## src/rtl/firebird7_in_gate1_tessent_data_mux_ctrl.sv

```systemverilog
// IJTAG TDR driving the gate1 data mux override: captures the mux output,
// shifts it on the chain, and on update applies override data plus a held or self-timed select.
module firebird7_in_gate1_tessent_data_mux_ctrl #(
  parameter int WIDTH        = 19,
  parameter int PULSE_CYCLES = 16
) (
  input  logic             ijtag_tck,
  input  logic             ijtag_reset,
  input  logic             ijtag_sel,
  input  logic             ijtag_ce,
  input  logic             ijtag_se,
  input  logic             ijtag_ue,
  input  logic             ijtag_si,
  output logic             ijtag_so,
  input  logic [WIDTH-1:0] observe_data_in,
  output logic             ijtag_select,
  output logic [WIDTH-1:0] ijtag_data_in
);

  localparam int CW = $clog2(PULSE_CYCLES + 1);
  localparam logic [CW-1:0] RELOAD = CW'(PULSE_CYCLES);

  typedef enum logic [1:0] {IDLE, HOLD, PULSE} state_t;

  state_t           state, state_nxt;
  logic [CW-1:0]    cnt, cnt_nxt;
  logic [WIDTH+2:0] sr;
  logic             pulse_mode_q;
  logic             expired_q;
  logic             set_expired;
  logic             cap, shf, upd;
  logic             req, mode;

  assign cap  = ijtag_sel & ijtag_ce;
  assign shf  = ijtag_sel & ijtag_se & ~ijtag_ce;
  assign upd  = ijtag_sel & ijtag_ue;
  assign req  = sr[WIDTH];
  assign mode = sr[WIDTH+1];
  assign ijtag_so = sr[0];

  // An update always takes priority over the pulse countdown, so a cancel or
  // retrigger landing on the expiry edge suppresses the expired flag.
  always_comb begin
    state_nxt   = state;
    cnt_nxt     = cnt;
    set_expired = 1'b0;
    case (state)
      IDLE: begin
        if (upd && req) begin
          if (mode) begin
            state_nxt = PULSE;
            cnt_nxt   = RELOAD;
          end else begin
            state_nxt = HOLD;
          end
        end
      end
      HOLD: begin
        if (upd) begin
          if (!req) begin
            state_nxt = IDLE;
          end else if (mode) begin
            state_nxt = PULSE;
            cnt_nxt   = RELOAD;
          end
        end
      end
      PULSE: begin
        if (upd) begin
          if (!req) begin
            state_nxt = IDLE;
            cnt_nxt   = '0;
          end else if (mode) begin
            cnt_nxt   = RELOAD;
          end else begin
            state_nxt = HOLD;
            cnt_nxt   = '0;
          end
        end else if (cnt <= CW'(1)) begin
          state_nxt   = IDLE;
          cnt_nxt     = '0;
          set_expired = 1'b1;
        end else begin
          cnt_nxt = cnt - CW'(1);
        end
      end
      default: begin
        state_nxt = IDLE;
        cnt_nxt   = '0;
      end
    endcase
  end

  // Select is registered from the next state so it changes on the same edge as the override data.
  always_ff @(posedge ijtag_tck or negedge ijtag_reset) begin
    if (!ijtag_reset) begin
      state        <= IDLE;
      cnt          <= '0;
      ijtag_select <= 1'b0;
      expired_q    <= 1'b0;
    end else begin
      state        <= state_nxt;
      cnt          <= cnt_nxt;
      ijtag_select <= (state_nxt != IDLE);
      if (set_expired) begin
        expired_q <= 1'b1;
      end else if (cap) begin
        expired_q <= 1'b0;
      end
    end
  end

  always_ff @(posedge ijtag_tck or negedge ijtag_reset) begin
    if (!ijtag_reset) begin
      sr            <= '0;
      ijtag_data_in <= '0;
      pulse_mode_q  <= 1'b0;
    end else begin
      if (cap) begin
        sr <= {expired_q, pulse_mode_q, ijtag_select, observe_data_in};
      end else if (shf) begin
        sr <= {ijtag_si, sr[WIDTH+2:1]};
      end
      if (upd) begin
        ijtag_data_in <= sr[WIDTH-1:0];
        pulse_mode_q  <= sr[WIDTH+1];
      end
    end
  end

endmodule

```

## config.mk

```make
export PLATFORM = asap7
export DESIGN_NAME = firebird7_in_gate1_tessent_data_mux_ctrl
export DESIGN_NICKNAME = d
export VERILOG_FILES = /design/src/rtl/firebird7_in_gate1_tessent_data_mux_ctrl.sv
export SDC_FILE = /design/constraint.sdc
export NUM_CORES = 1
export LEC_CHECK = 0
export BUFFER_PORTS_ARGS = -buffer_cell BUFx2_ASAP7_75t_R
export CORE_MARGIN = 1
export CORE_UTILIZATION = 51
export CORNER = TC
export CTS_BUF_LIST = BUFx16f_ASAP7_75t_R
export CTS_CLUSTER_DIAMETER = 5
export DETAILED_ROUTE_END_ITERATION = 12
export GPL_TIMING_DRIVEN = 1
export PLACE_DENSITY = 0.76
export SLEW_MARGIN = 20
export SYNTH_ARGS = -nofsm -noshare
export SYNTH_HDL_FRONTEND = slang
export SYNTH_SLANG_ARGS = --single-unit
export TNS_END_PERCENT = 10
```

## constraint.sdc

```tcl
# times in ps, capacitances in fF
create_clock -name ijtag_tck -period 222 [get_ports ijtag_tck]
set_input_delay 11.1 -clock ijtag_tck [delete_from_list [all_inputs] [get_ports ijtag_tck]]
set_output_delay 11.1 -clock ijtag_tck [all_outputs]
set_load 10 [all_outputs]
```

==> run summary, run 1 <==
- **routed wirelength normalized by instance count** 1.54 um
- **global routing usage summed across all routing layers** 7.35%
- **category of the critical setup timing path** flop to flop
- **Hold Violations, Final** 2
- **number of design rule violations left after detail routing** 0
- **share of the yosys chip area belonging to registers** 52.9%
- **IO Port Bufs** 46
- **Top-Level Pins** 47
- **worst hold slack after final layout** -1.72 ps
- **post-route cell area** 45.7 um^2
- **setup repair after global routing missed its margin** no
- **total power of the final layout** 944 uW
- **Syn-to-layout area delta** 24.9%
- **RePlAce Congestion** 0.524
- **vias in the first global route** 2,429
- **number of nets at the end of the flow** 364
- **Num Clock Sinks** 51
- **clock root buffer master** BUFx16f
- **distinct cell type count of the synthesized netlist** 25
- **proportion of layout cells with a drive suffix above 1** 34.2%
- **die span in x** 10.5 um
- **Remaining Overflow, GRT** 0
- **clock latency at the later pin of the worst-skew pair** 41 ps
- **number of warning messages in the yosys log** 1
- **TritonCTS clock tree** built
- **Resized cells post-CTS** 0
- **initial cell density of the core** 51.8%
- **critical path arrival** 239 ps
- **pin slew with the least headroom to its limit** 112 ps
- **worst endpoint required time** 247 ps
- **number of flip-flops and latches in the synthesized netlist** 51
- **count of final setup violators** 0
- **Total Routed Length** 619 um
- **DR vias** 2,475
- **final critical-path required period** 214 ps
- **DIE HEIGHT** 10.5 um
- **global-route wire length before repair** 1050 um
- **Clock Path Buffers** 2
- **path category of the worst min-delay check** input port to async pin
- **critical path capture point type** flop
- **clock transition at the register clock pins on the worst setup and hold paths after CTS** 12 ps
- **TritonCTS buffer count** 5
- **average cell area after synthesis** 0.154 um^2
- **commonest cells after routing, fill and taps aside** DFFASRHQNx1 (51), TIEHIx1 (51), BUFx2 (47)
- **instance area at placement** 43.8 um^2
- **violations in the final reports** negative hold slack
- **area of the die** 110 um^2
- **half-perimeter wire length after detailed placement** 463 um
- **cell leakage power** 30.6 nW
- **total of fill cells in the finished design** 424
- **antenna violation net count after detailed routing** 0
- **max-capacitance violation count** 0
- **type of element launching the critical path** flop
- **maximum number of pins on one net before global-route repair** 33
- **Fin Setup TNS** 0 ps
- **Worst Path Max Fanout** 5
- **worst rel slew slack** 64.9%
- **timing-limited maximum frequency** 4.68 GHz
- **H-Tree Level Count** 2
- **power per unit of standard cell area** 20,700 nW/um^2
- **row count** 31
- **Avg Vias per Cell** 6.17
- **initial detailed-routing violation count** 45
- **cells after synthesis** 237
- **run status** finished, violations left
- **total core area** 70.5 um^2
- **worst IR drop on VDD** 5490 uV
- **drt first pass iters** 2
- **final slew viol count** 0
- **netlist area before placement** 36.6 um^2
- **# diodes** 0
- **utilization after layout** 64.8%
- **Worst Skew** 2.53 ps
- **final cycle utilization of the critical path** 96.3%
-- sequential cells by signal (all words and copies together), names as in the netlist --
signal,count
cnt,5
expired_q,1
ijtag_data_in,19
ijtag_select,1
pulse_mode_q,1
sr,22
state,2
-- worst max-delay path, stage by stage (launching register included) --
cell,delay [ps]
DFFASRHQNx1,62
AND4x1,29
OR4x1,61
OAI21x1,21
OA21x2,24
-- layer usage --
| metal | GRT usage, % | part of all wire [%] | routed length, um |
|---|---|---|---|
| M2 | 15.1 | 36 | 222 |
| M3 | 14.9 | 49 | 305 |
| M4 | 3.09 | 9.2 | 57 |
| M5 | 3.10 | 5.5 | 34 |
| M6 | 0 | 0 | 0 |
| M7 | 0 | 0 | 0 |
-- stage by stage --
stage | setup slack, ps | instances
after floorplan | 3.16 | 287
after global placement | 15.1 | 392
after detailed placement | 9.93 | 392
after CTS | 9.00 | 401
after global routing | 2.42 | 401
final | 8.32 | 401
-- cell usage after synthesis, drive strengths merged --
master / instances / area, um^2
AND2: 3 / 0.379
AND3: 1 / 0.0875
AND4: 2 / 0.204
AO21: 5 / 0.437
AO22: 5 / 0.656
AOI21: 19 / 2.22
AOI211: 3 / 0.525
BUF: 14 / 1.18
DFFASRHQN: 51 / 19.3
INV: 32 / 1.40
NAND2: 44 / 3.85
NAND3: 1 / 0.160
NOR2: 2 / 0.175
OA21: 24 / 2.45
OA211: 22 / 2.57
OAI21: 2 / 0.233
OAI22: 2 / 0.292
OR2: 2 / 0.175
OR3: 1 / 0.0875
OR4: 1 / 0.102
TIEHI: 1 / 0.0437
-- logic make-up (layout without fill, tap and decap cells) --
kind of cell	after synthesis	in the layout	share of synthesized area (%)
compound gates	82	82	25.6
buf+inv	46	98	7.06
flops	51	51	52.9
other cells	1	51	0.120
simple gates	57	57	14.3
-- repair_timing --
item | CTS | global route
hold endpoints to repair | 23 | 0
hold buffers | 1 | 0
setup buffers | 0 | 0
-- power breakdown --
group          leakage [nW]  internal (mW)  switching [mW]
logic                  18.6          0.118           0.199
clock network          2.74          0.160           0.102
registers              9.35          0.322          0.0412
total                  30.6          0.601           0.343
-- worst paths after layout --
| kind | depth (start not counted) | startpoint | end | slack [ps] |
|---|---|---|---|---|
| max in group asynchronous | 3 | ijtag_reset | ijtag_data_in[15] | 145 |
| max | 4 | cnt[4] | cnt[3] | 8 |
| min | 2 | ijtag_reset | ijtag_data_in[4] | -2 |
| max reg2reg | 4 | cnt[4] | cnt[3] | 8 |
| min reg2reg | 1 | sr[21] | sr[21] | 61 |
| min in group ijtag_tck | 2 | ijtag_sel | sr[1] | 7 |
-- cell type report --
cell class / instances / area [um^2] / share of cell area (%)
Clock buffer: 5 / 1.60 / 3.51
Clock inverter: 3 / 0.190 / 0.415
Inverter: 32 / 1.40 / 3.07
Multi-Input combinational cell: 139 / 14.6 / 32.0
Sequential cell: 51 / 19.3 / 42.3
Tap cell: 62 / 1.81 / 3.96
Tie cell: 51 / 2.23 / 4.89
Timing Repair Buffer: 58 / 4.51 / 9.87
No activity file was read; power rests on OpenSTA's default activity.
==> inputs of run 2 (changes only) <==
Settings changed: ABC_AREA set to 1, CORE_UTILIZATION 51 to 58, PLACE_DENSITY 0.76 to 0.82.
Clock period 222 ps to 270 ps, I/O delays scaled along.
==> run 2 against run 1 <==
  * The run now ends clean
  * Area after synthesis grew 4.8%
  * Critical path depth is the same
  * Largest power group unchanged
  * Register-to-register slack gained 57 ps
  * Wire length grew 5.7%
  * Flip-flop and latch count is the same
  * Cell area grew 4.6%
  * Synthesized cell count grew 9.7%
  * Clock power shrank 18%
  * Power shrank 20%
==> run summary, run 2 <==
- **critical path arrival** 224 ps, was 239 ps
- **Primary FF master, synth** DFFASRHQNx1, unchanged
- **post-place setup slack** 64.5 ps, was 9.93 ps
- **proportion of netlist area held by the largest area contributor** 50.5%, was 52.9%
- **register name with the most flops** sr, unchanged
- **cell leakage power** 29.6 nW, was 30.6 nW
- **number of flip-flops and latches in the synthesized netlist** 51, unchanged
- **total power of the final layout** 755 uW, was 944 uW
- **worst rel slew slack** 49.0%, was 64.9%
- **die span in x** 10.1 um, was 10.5 um
- **category of the critical setup timing path** flop to flop, unchanged
- **xor and xnor area share after synthesis** 1.26%, was 0%
- **cells after synthesis** 260, was 237
- **share of the yosys chip area belonging to registers** 50.5%, was 52.9%
- **instance area at placement** 44.6 um^2, was 43.8 um^2
- **Clock Path Buffers** 2, unchanged
- **synthesized-area fraction occupied by adder cells** 0%, unchanged
- **critical path capture point type** flop, unchanged
- **power per unit of standard cell area** 15,800 nW/um^2, was 20,700 nW/um^2
- **row count** 29, was 31
- **number of design rule violations left after detail routing** 0, unchanged
- **final slew viol count** 0, unchanged
- **clock latency at the later pin of the worst-skew pair** 41 ps, about the same
- **IO Port Bufs** 46, unchanged
- **DIE HEIGHT** 10.1 um, was 10.5 um
- **worst endpoint required time** 289 ps, was 247 ps
- **sequential share of power** 37.5%, was 38.5%
- **H-Tree Level Count** 2, unchanged
- **TritonCTS clock tree** built, unchanged
- **global-route wire length before repair** 1140 um, was 1050 um
- **fraction of the mapped netlist area in compound gates** 22.4%, was 25.6%
- **total core area** 63.4 um^2, was 70.5 um^2
- **run status** finished clean, was finished, violations left
- **Hold Violations, Final** 0, was 2
- **final critical-path required period** 205 ps, was 214 ps
- **Top-Level Pins** 47, unchanged
- **commonest cells after routing, fill and taps aside** BUFx2 (65), DFFASRHQNx1 (51), TIEHIx1 (51), was DFFASRHQNx1 (51), TIEHIx1 (51), BUFx2 (47)
- **distinct cell type count of the synthesized netlist** 22, was 25
- **average cell area after synthesis** 0.147 um^2, was 0.154 um^2
- **pin slew with the least headroom to its limit** 163 ps, was 112 ps
- **number of cells in the design after placement** 406, was 392
- **final cycle utilization of the critical path** 75.9%, was 96.3%
- **post-route cell area** 47.7 um^2, was 45.7 um^2
- **combinational group share of total power** 34.0%, was 33.7%
- **Total Routed Length** 654 um, was 619 um
- **commonest cells in the netlist** DFFASRHQNx1 (51), INVx1 (48), NOR2x1 (46), AO21x1 (23), AOI21x1 (23), was DFFASRHQNx1 (51), NAND2x1 (44), INVx1 (32), OA21x2 (24), OA211x2 (22)
- **dominant combinational cell family by area after synthesis** compound AO/OA/AOI/OAI gates, unchanged
- **flop-to-flop setup slack** 65 ps, was 8 ps
- **Fin Setup TNS** 0 ps, unchanged
- **RePlAce Congestion** 0.544, was 0.524
- **Yosys top cell by area** DFFASRHQNx1, unchanged
- **Worst Skew** 2.98 ps, was 2.53 ps
- **worst IR drop on VDD** 4660 uV, was 5490 uV
- **proportion of layout cells with a drive suffix above 1** 24.0%, was 34.2%
- **clock network fraction of design power** 28.5%, was 27.8%
- **top cells by area in the synthesized netlist** DFFASRHQNx1 (50%), NOR2x1 (11%), OAI22x1 (8.4%), was DFFASRHQNx1 (53%), NAND2x1 (11%), OA211x2 (7.0%)
- **total of fill cells in the finished design** 318, was 424
- **max-capacitance violation count** 0, unchanged
- **drt first pass iters** 3, was 2
- **TritonCTS buffer count** 5, unchanged
- **Remaining Overflow, GRT** 0, unchanged
- **initial detailed-routing violation count** 81, was 45
- **antenna violation net count after detailed routing** 0, unchanged
- **switching power as a share of total power** 38.0%, was 36.3%
- **fraction of synthesis flops using an asynchronous set or reset pin** 100%, unchanged
- **DR vias** 2,512, was 2,475
- **count of final setup violators** 0, unchanged
- **# diodes** 0, unchanged
- **most frequent standard cell in the layout excluding fill and tap cells** BUFx2
- **net switching power** 287 uW, was 343 uW
- **number of flip-flops under the largest register name** 22, unchanged
- **r2r worst-path depth** 4, unchanged
- **half-perimeter wire length after detailed placement** 457 um, was 463 um
- **setup repair after global routing missed its margin** no, unchanged
- **initial cell density of the core** 60.4%, was 51.8%
- **netlist area before placement** 38.3 um^2, was 36.6 um^2
- **area of the die** 103 um^2, was 110 um^2
- **most numerous cell in the Yosys netlist** DFFASRHQNx1, unchanged
- **Resized cells post-CTS** 0, unchanged
- **timing-limited maximum frequency** 4.88 GHz, was 4.68 GHz
- **path category of the worst min-delay check** input port to async pin, unchanged
- **routed wirelength normalized by instance count** 1.51 um, was 1.54 um
- **Worst Path Max Fanout** 6, was 5
- **maximum number of pins on one net before global-route repair** 52, was 33
- **vias in the first global route** 2,612, was 2,429
- **clock transition at the register clock pins on the worst setup and hold paths after CTS** 12 ps, about the same
- **clock root buffer master** BUFx16f, unchanged
- **Final WS setup** 65.1 ps, was 8.32 ps
- **Avg Vias per Cell** 5.80, was 6.17
- **registers with the most flip-flops** sr: 22 flops, ijtag_data_in: 19 flops, cnt: 5 flops, unchanged
- **number of warning messages in the yosys log** 1, unchanged
- **Int Power** 468 uW, was 601 uW
- **global routing usage summed across all routing layers** 8.55%, was 7.35%
- **Num Clock Sinks** 51, unchanged
- **type of element launching the critical path** flop, unchanged
- **basic-gate share of the synthesized area counting and, or, nand and nor cells** 16.3%, was 14.3%
- **number of nets at the end of the flow** 400, was 364
- **fin cells** 433, was 401
- **Syn-to-layout area delta** 24.7%, was 24.9%
[run 2: changes by cell type after synthesis, moves of 4 or more]
cell	before	now
AND2x2	1	5
AO21x1	5	23
AO22x1	5	0
AOI21x1	19	23
BUFx2	9	4
INVx1	32	48
NAND2x1	44	14
NOR2x1	2	46
OA211x2	22	0
OA21x2	24	0
OAI22x1	2	22
[run 2: power groups by stage]
stage	registers [mW]	logic [mW]	clock network (mW)
finish	0.283	0.257	0.215
global route	0.286	0.268	0.222
CTS	0.283	0.258	0.217
detailed placement	0.286	0.253	0
global placement	0.285	0.249	0
floorplan	0.282	0.214	0
[run 2: cell families after synthesis]
kind of cell | Yosys count
buffers and inverters | 62
xor gates and xnor gates | 3
AOI/OAI and AO/OA | 74
and+or+nand+nor | 69
other | 1
DFF | 51
[run 2: repair_timing]
action | in CTS | in global routing
hold endpoints to repair | 19 | 0
endpoints found under the setup margin | 0 | 0
hold buffers | 19 | 0
setup buffers | 0 | 0
[run 2: final cells by class]
type | count | area [um^2] | area share (%)
Clock inverter | 3 | 0.190 | 0.397
Tap cell | 58 | 1.69 | 3.54
Clock buffer | 5 | 1.60 | 3.36
Sequential cell | 51 | 19.3 | 40.5
Tie cell | 51 | 2.23 | 4.67
Multi-Input combinational cell | 146 | 15.3 | 32.0
Inverter | 49 | 2.17 | 4.55
Timing Repair Buffer | 70 | 5.23 | 11.0
[run 2: layer usage]
layer  global-route usage (%)  vias to the layer above  wire length (um)  share of wire [%]
M7                          0                        -                 0                  0
M4                       2.35                       33                56                8.6
M3                       17.6                      129               333                 51
M2                       18.9                     1360               233                 36
M5                       2.96                        0                30                4.6
M1                          -                      990                 -                  -
M6                          0                        0                 0                  0
[run 2: critical path, stage by stage (launching register included)]
cell and delay [ps]:
DFFASRHQNx1 73, AND2x2 32, NAND2x1 17, NAND2x1 31
NAND3x1 29
[run 2: final timing paths]
check / endpoint / from
min in group ijtag_tck: sr[14] / observe_data_in[14]
hold reg to reg: cnt[4] / cnt[4]
max in group asynchronous: sr[12] / ijtag_reset
setup / recovery: ijtag_select / cnt[1]
setup reg to reg: ijtag_select / cnt[1]
hold / removal: ijtag_data_in[4] / ijtag_reset
[run 2: metrics by stage]
| stage | utilization, % | hold WS (ps) |
|---|---|---|
| detailed placement | 70.3 | 38.5 |
| finish | 75.3 | 3.74 |
| CTS | 75.3 | 11.1 |
| floorplan | - | -7.66 |
| global route | 75.3 | 11.4 |
| global placement | 70.3 | 38.2 |
==> inputs of run 3 (changes only) <==
Settings changed: CORE_UTILIZATION 58 to 57, PLACE_DENSITY 0.82 to 0.8.
Clock period 270 ps to 190 ps, I/O delays scaled along.
==> run 3 against run 2 <==
  * Wire length fell by 2.9%
  * Cell count rose by 3.0%
  * Sequential power rose by 39%
  * Register-to-register slack got worse by 59 ps
  * First-iteration DRC count fell by 51%
  * Non-clock buffer count rose by 11
==> run summary, run 3 (synthesis gave the netlist of run 2 again) <==
- **setup bufs post-CTS** 0, unchanged
- **vias in the first global route** 2,482, was 2,612
- **antenna violation net count after detailed routing** 0, unchanged
- **sum of routed wire segments on M2** 229 um, was 233 um
- **initial detailed-routing violation count** 40, was 81
- **DIE HEIGHT** 10.2 um, was 10.1 um
- **type of element launching the critical path** flop, unchanged
- **count of final setup violators** 0, unchanged
- **cell leakage power** 31.5 nW, was 29.6 nW
- **row count** 30, was 29
- **Worst Path Max Fanout** 6, unchanged
- **Clock Path Buffers** 2, unchanged
- **worst rel slew slack** 67.9%, was 49.0%
- **TritonCTS clock tree** built, unchanged
- **clock latency at the later pin of the worst-skew pair** 40 ps, was 41 ps
- **post-place setup slack** 2.96 ps, was 64.5 ps
- **Int Power** 684 uW, was 468 uW
- **M3 Wirelength** 315 um, was 333 um
- **half-perimeter wire length after detailed placement** 463 um, was 457 um
- **Worst Skew** 2.18 ps, was 2.98 ps
- **number of flip-flops under the largest register name** 22, unchanged
- **clock root buffer master** BUFx16f, unchanged
- **routed wirelength normalized by instance count** 1.42 um, was 1.51 um
- **total of fill cells in the finished design** 332, was 318
- **worst endpoint required time** 211 ps, was 289 ps
- **Num Clock Sinks** 51, unchanged
- **power per unit of standard cell area** 22,400 nW/um^2, was 15,800 nW/um^2
- **Top-Level Pins** 47, unchanged
- **critical path capture point type** flop, unchanged
- **total core area** 66.0 um^2, was 63.4 um^2
- **commonest cells after routing, fill and taps aside** BUFx2 (68), DFFASRHQNx1 (51), TIEHIx1 (51), was BUFx2 (65), DFFASRHQNx1 (51), TIEHIx1 (51)
- **sequential share of power** 35.8%, was 37.5%
- **timing-limited maximum frequency** 5.45 GHz, was 4.88 GHz
- **H-Tree Level Count** 2, unchanged
- **Fin Setup TNS** 0 ps, unchanged
- **DR vias** 2,519, was 2,512
- **max-capacitance violation count** 0, unchanged
- **final cycle utilization of the critical path** 96.5%, was 75.9%
- **worst IR drop on VDD** 7430 uV, was 4660 uV
- **Final WS setup** 6.56 ps, was 65.1 ps
- **final slew viol count** 0, unchanged
- **number of cells in the design after placement** 416, was 406
- **multi-input combinational cell area** 15.4 um^2, was 15.3 um^2
- **clock network fraction of design power** 27.8%, was 28.5%
- **final critical-path required period** 183 ps, was 205 ps
- **number of nets at the end of the flow** 411, was 400
- **TritonCTS buffer count** 5, unchanged
- **sequential standard cell area** 19.3 um^2, unchanged
- **register name with the most flops** sr, unchanged
- **area of the die** 104 um^2, was 103 um^2
- **drt first pass iters** 4, was 3
- **fin cells** 446, was 433
- **Hold Violations, Final** 0, unchanged
- **proportion of layout cells with a drive suffix above 1** 26.7%, was 24.0%
- **IO Port Bufs** 46, unchanged
- **number of design rule violations left after detail routing** 0, unchanged
- **pin slew with the least headroom to its limit** 103 ps, was 163 ps
- **combinational group share of total power** 36.4%, was 34.0%
- **DR WL M4** 63 um, was 56 um
- **die span in x** 10.2 um, was 10.1 um
- **registers with the most flip-flops** sr: 22 flops, ijtag_data_in: 19 flops, cnt: 5 flops, unchanged
- **global routing usage summed across all routing layers** 8.30%, was 8.55%
- **Syn-to-layout area delta** 28.1%, was 24.7%
- **Resized cells post-CTS** 0, unchanged
- **net switching power** 414 uW, was 287 uW
- **clock transition at the register clock pins on the worst setup and hold paths after CTS** 12 ps, about the same
- **RePlAce Congestion** 0.532, was 0.544
- **switching power as a share of total power** 37.7%, was 38.0%
- **Avg Vias per Cell** 5.65, was 5.80
- **run status** finished clean, unchanged
- **Remaining Overflow, GRT** 0, unchanged
- **category of the critical setup timing path** flop to flop, unchanged
- **global-route wire length before repair** 1100 um, was 1140 um
- **total power of the final layout** 1.10 mW, was 755 uW
- **path category of the worst min-delay check** input port to flop, was input port to async pin
- **setup repair after global routing missed its margin** no, unchanged
- **initial cell density of the core** 58.0%, was 60.4%
- **# diodes** 0, unchanged
- **most frequent standard cell in the layout excluding fill and tap cells** BUFx2, unchanged
- **Total Routed Length** 635 um, was 654 um
- **maximum number of pins on one net before global-route repair** 27, was 52
- **critical path arrival** 205 ps, was 224 ps
-- run 3: cell types whose count changed in the layout (fill, tap and decap cells not counted), sizes merged --
cell / change
BUF: +11
-- run 3: worst paths after layout --
path	startpoint	cells after the start	endpoint	slack, ps
worst max-delay path	state[1]	5	ijtag_select	7
max in group asynchronous	ijtag_reset	4	ijtag_data_in[18]	103
worst min register to register	cnt[4]	1	cnt[4]	57
worst max register to register	state[1]	5	ijtag_select	7
min in group asynchronous	ijtag_reset	3	sr[15]	15
worst min-delay path	observe_data_in[15]	4	sr[15]	8
-- run 3: per-layer routing --
layer  share of wire (%)  up-vias  global-route usage (%)
M1                     -     1012                       -
M2                    36     1341                    18.9
M3                    50      134                    16.3
M4                   9.9       32                    2.86
M5                   4.3        0                    2.73
M6                     0        0                       0
M7                     0        -                       0
-- run 3: critical path, cell delays in order (launching register included) --
cell and delay, ps:
DFFASRHQNx1 60, INVx1 22, NAND2x1 13, NOR2x1 24
NAND2x2 23, NAND3x1 23
-- run 3: what timing repair did --
action,in CTS,in global routing
setup endpoints to repair,0,0
hold buffers,22,0
endpoints found under the hold margin,39,0
-- run 3: cell type report --
| type | count | area share [%] |
|---|---|---|
| clock inverter | 3 | 0.386 |
| tap | 60 | 3.57 |
| clock buffer | 5 | 3.27 |
| inverter | 49 | 4.43 |
| multi-input combinational | 146 | 31.4 |
| tie | 51 | 4.55 |
| timing repair buffer | 81 | 13.0 |
| sequential | 51 | 39.4 |
-- run 3: per-stage QoR --
stage	utilization, %	hold slack [ps]	cell area (um^2)
finish	74.3	7.60	49.1
global placement	69.2	28.4	45.7
detailed placement	69.2	28.5	45.7
global route	74.3	6.86	49.1
floorplan	-	-11.7	40.6
CTS	74.3	6.95	49.1
-- run 3: power by group through the flow --
stage | clock network, mW | registers, mW | logic (mW)
final | 0.305 | 0.394 | 0.400
after global routing | 0.318 | 0.398 | 0.418
after CTS | 0.309 | 0.394 | 0.402
after detailed placement | 0 | 0.399 | 0.394
after global placement | 0 | 0.397 | 0.390
after floorplan | 0 | 0.400 | 0.312
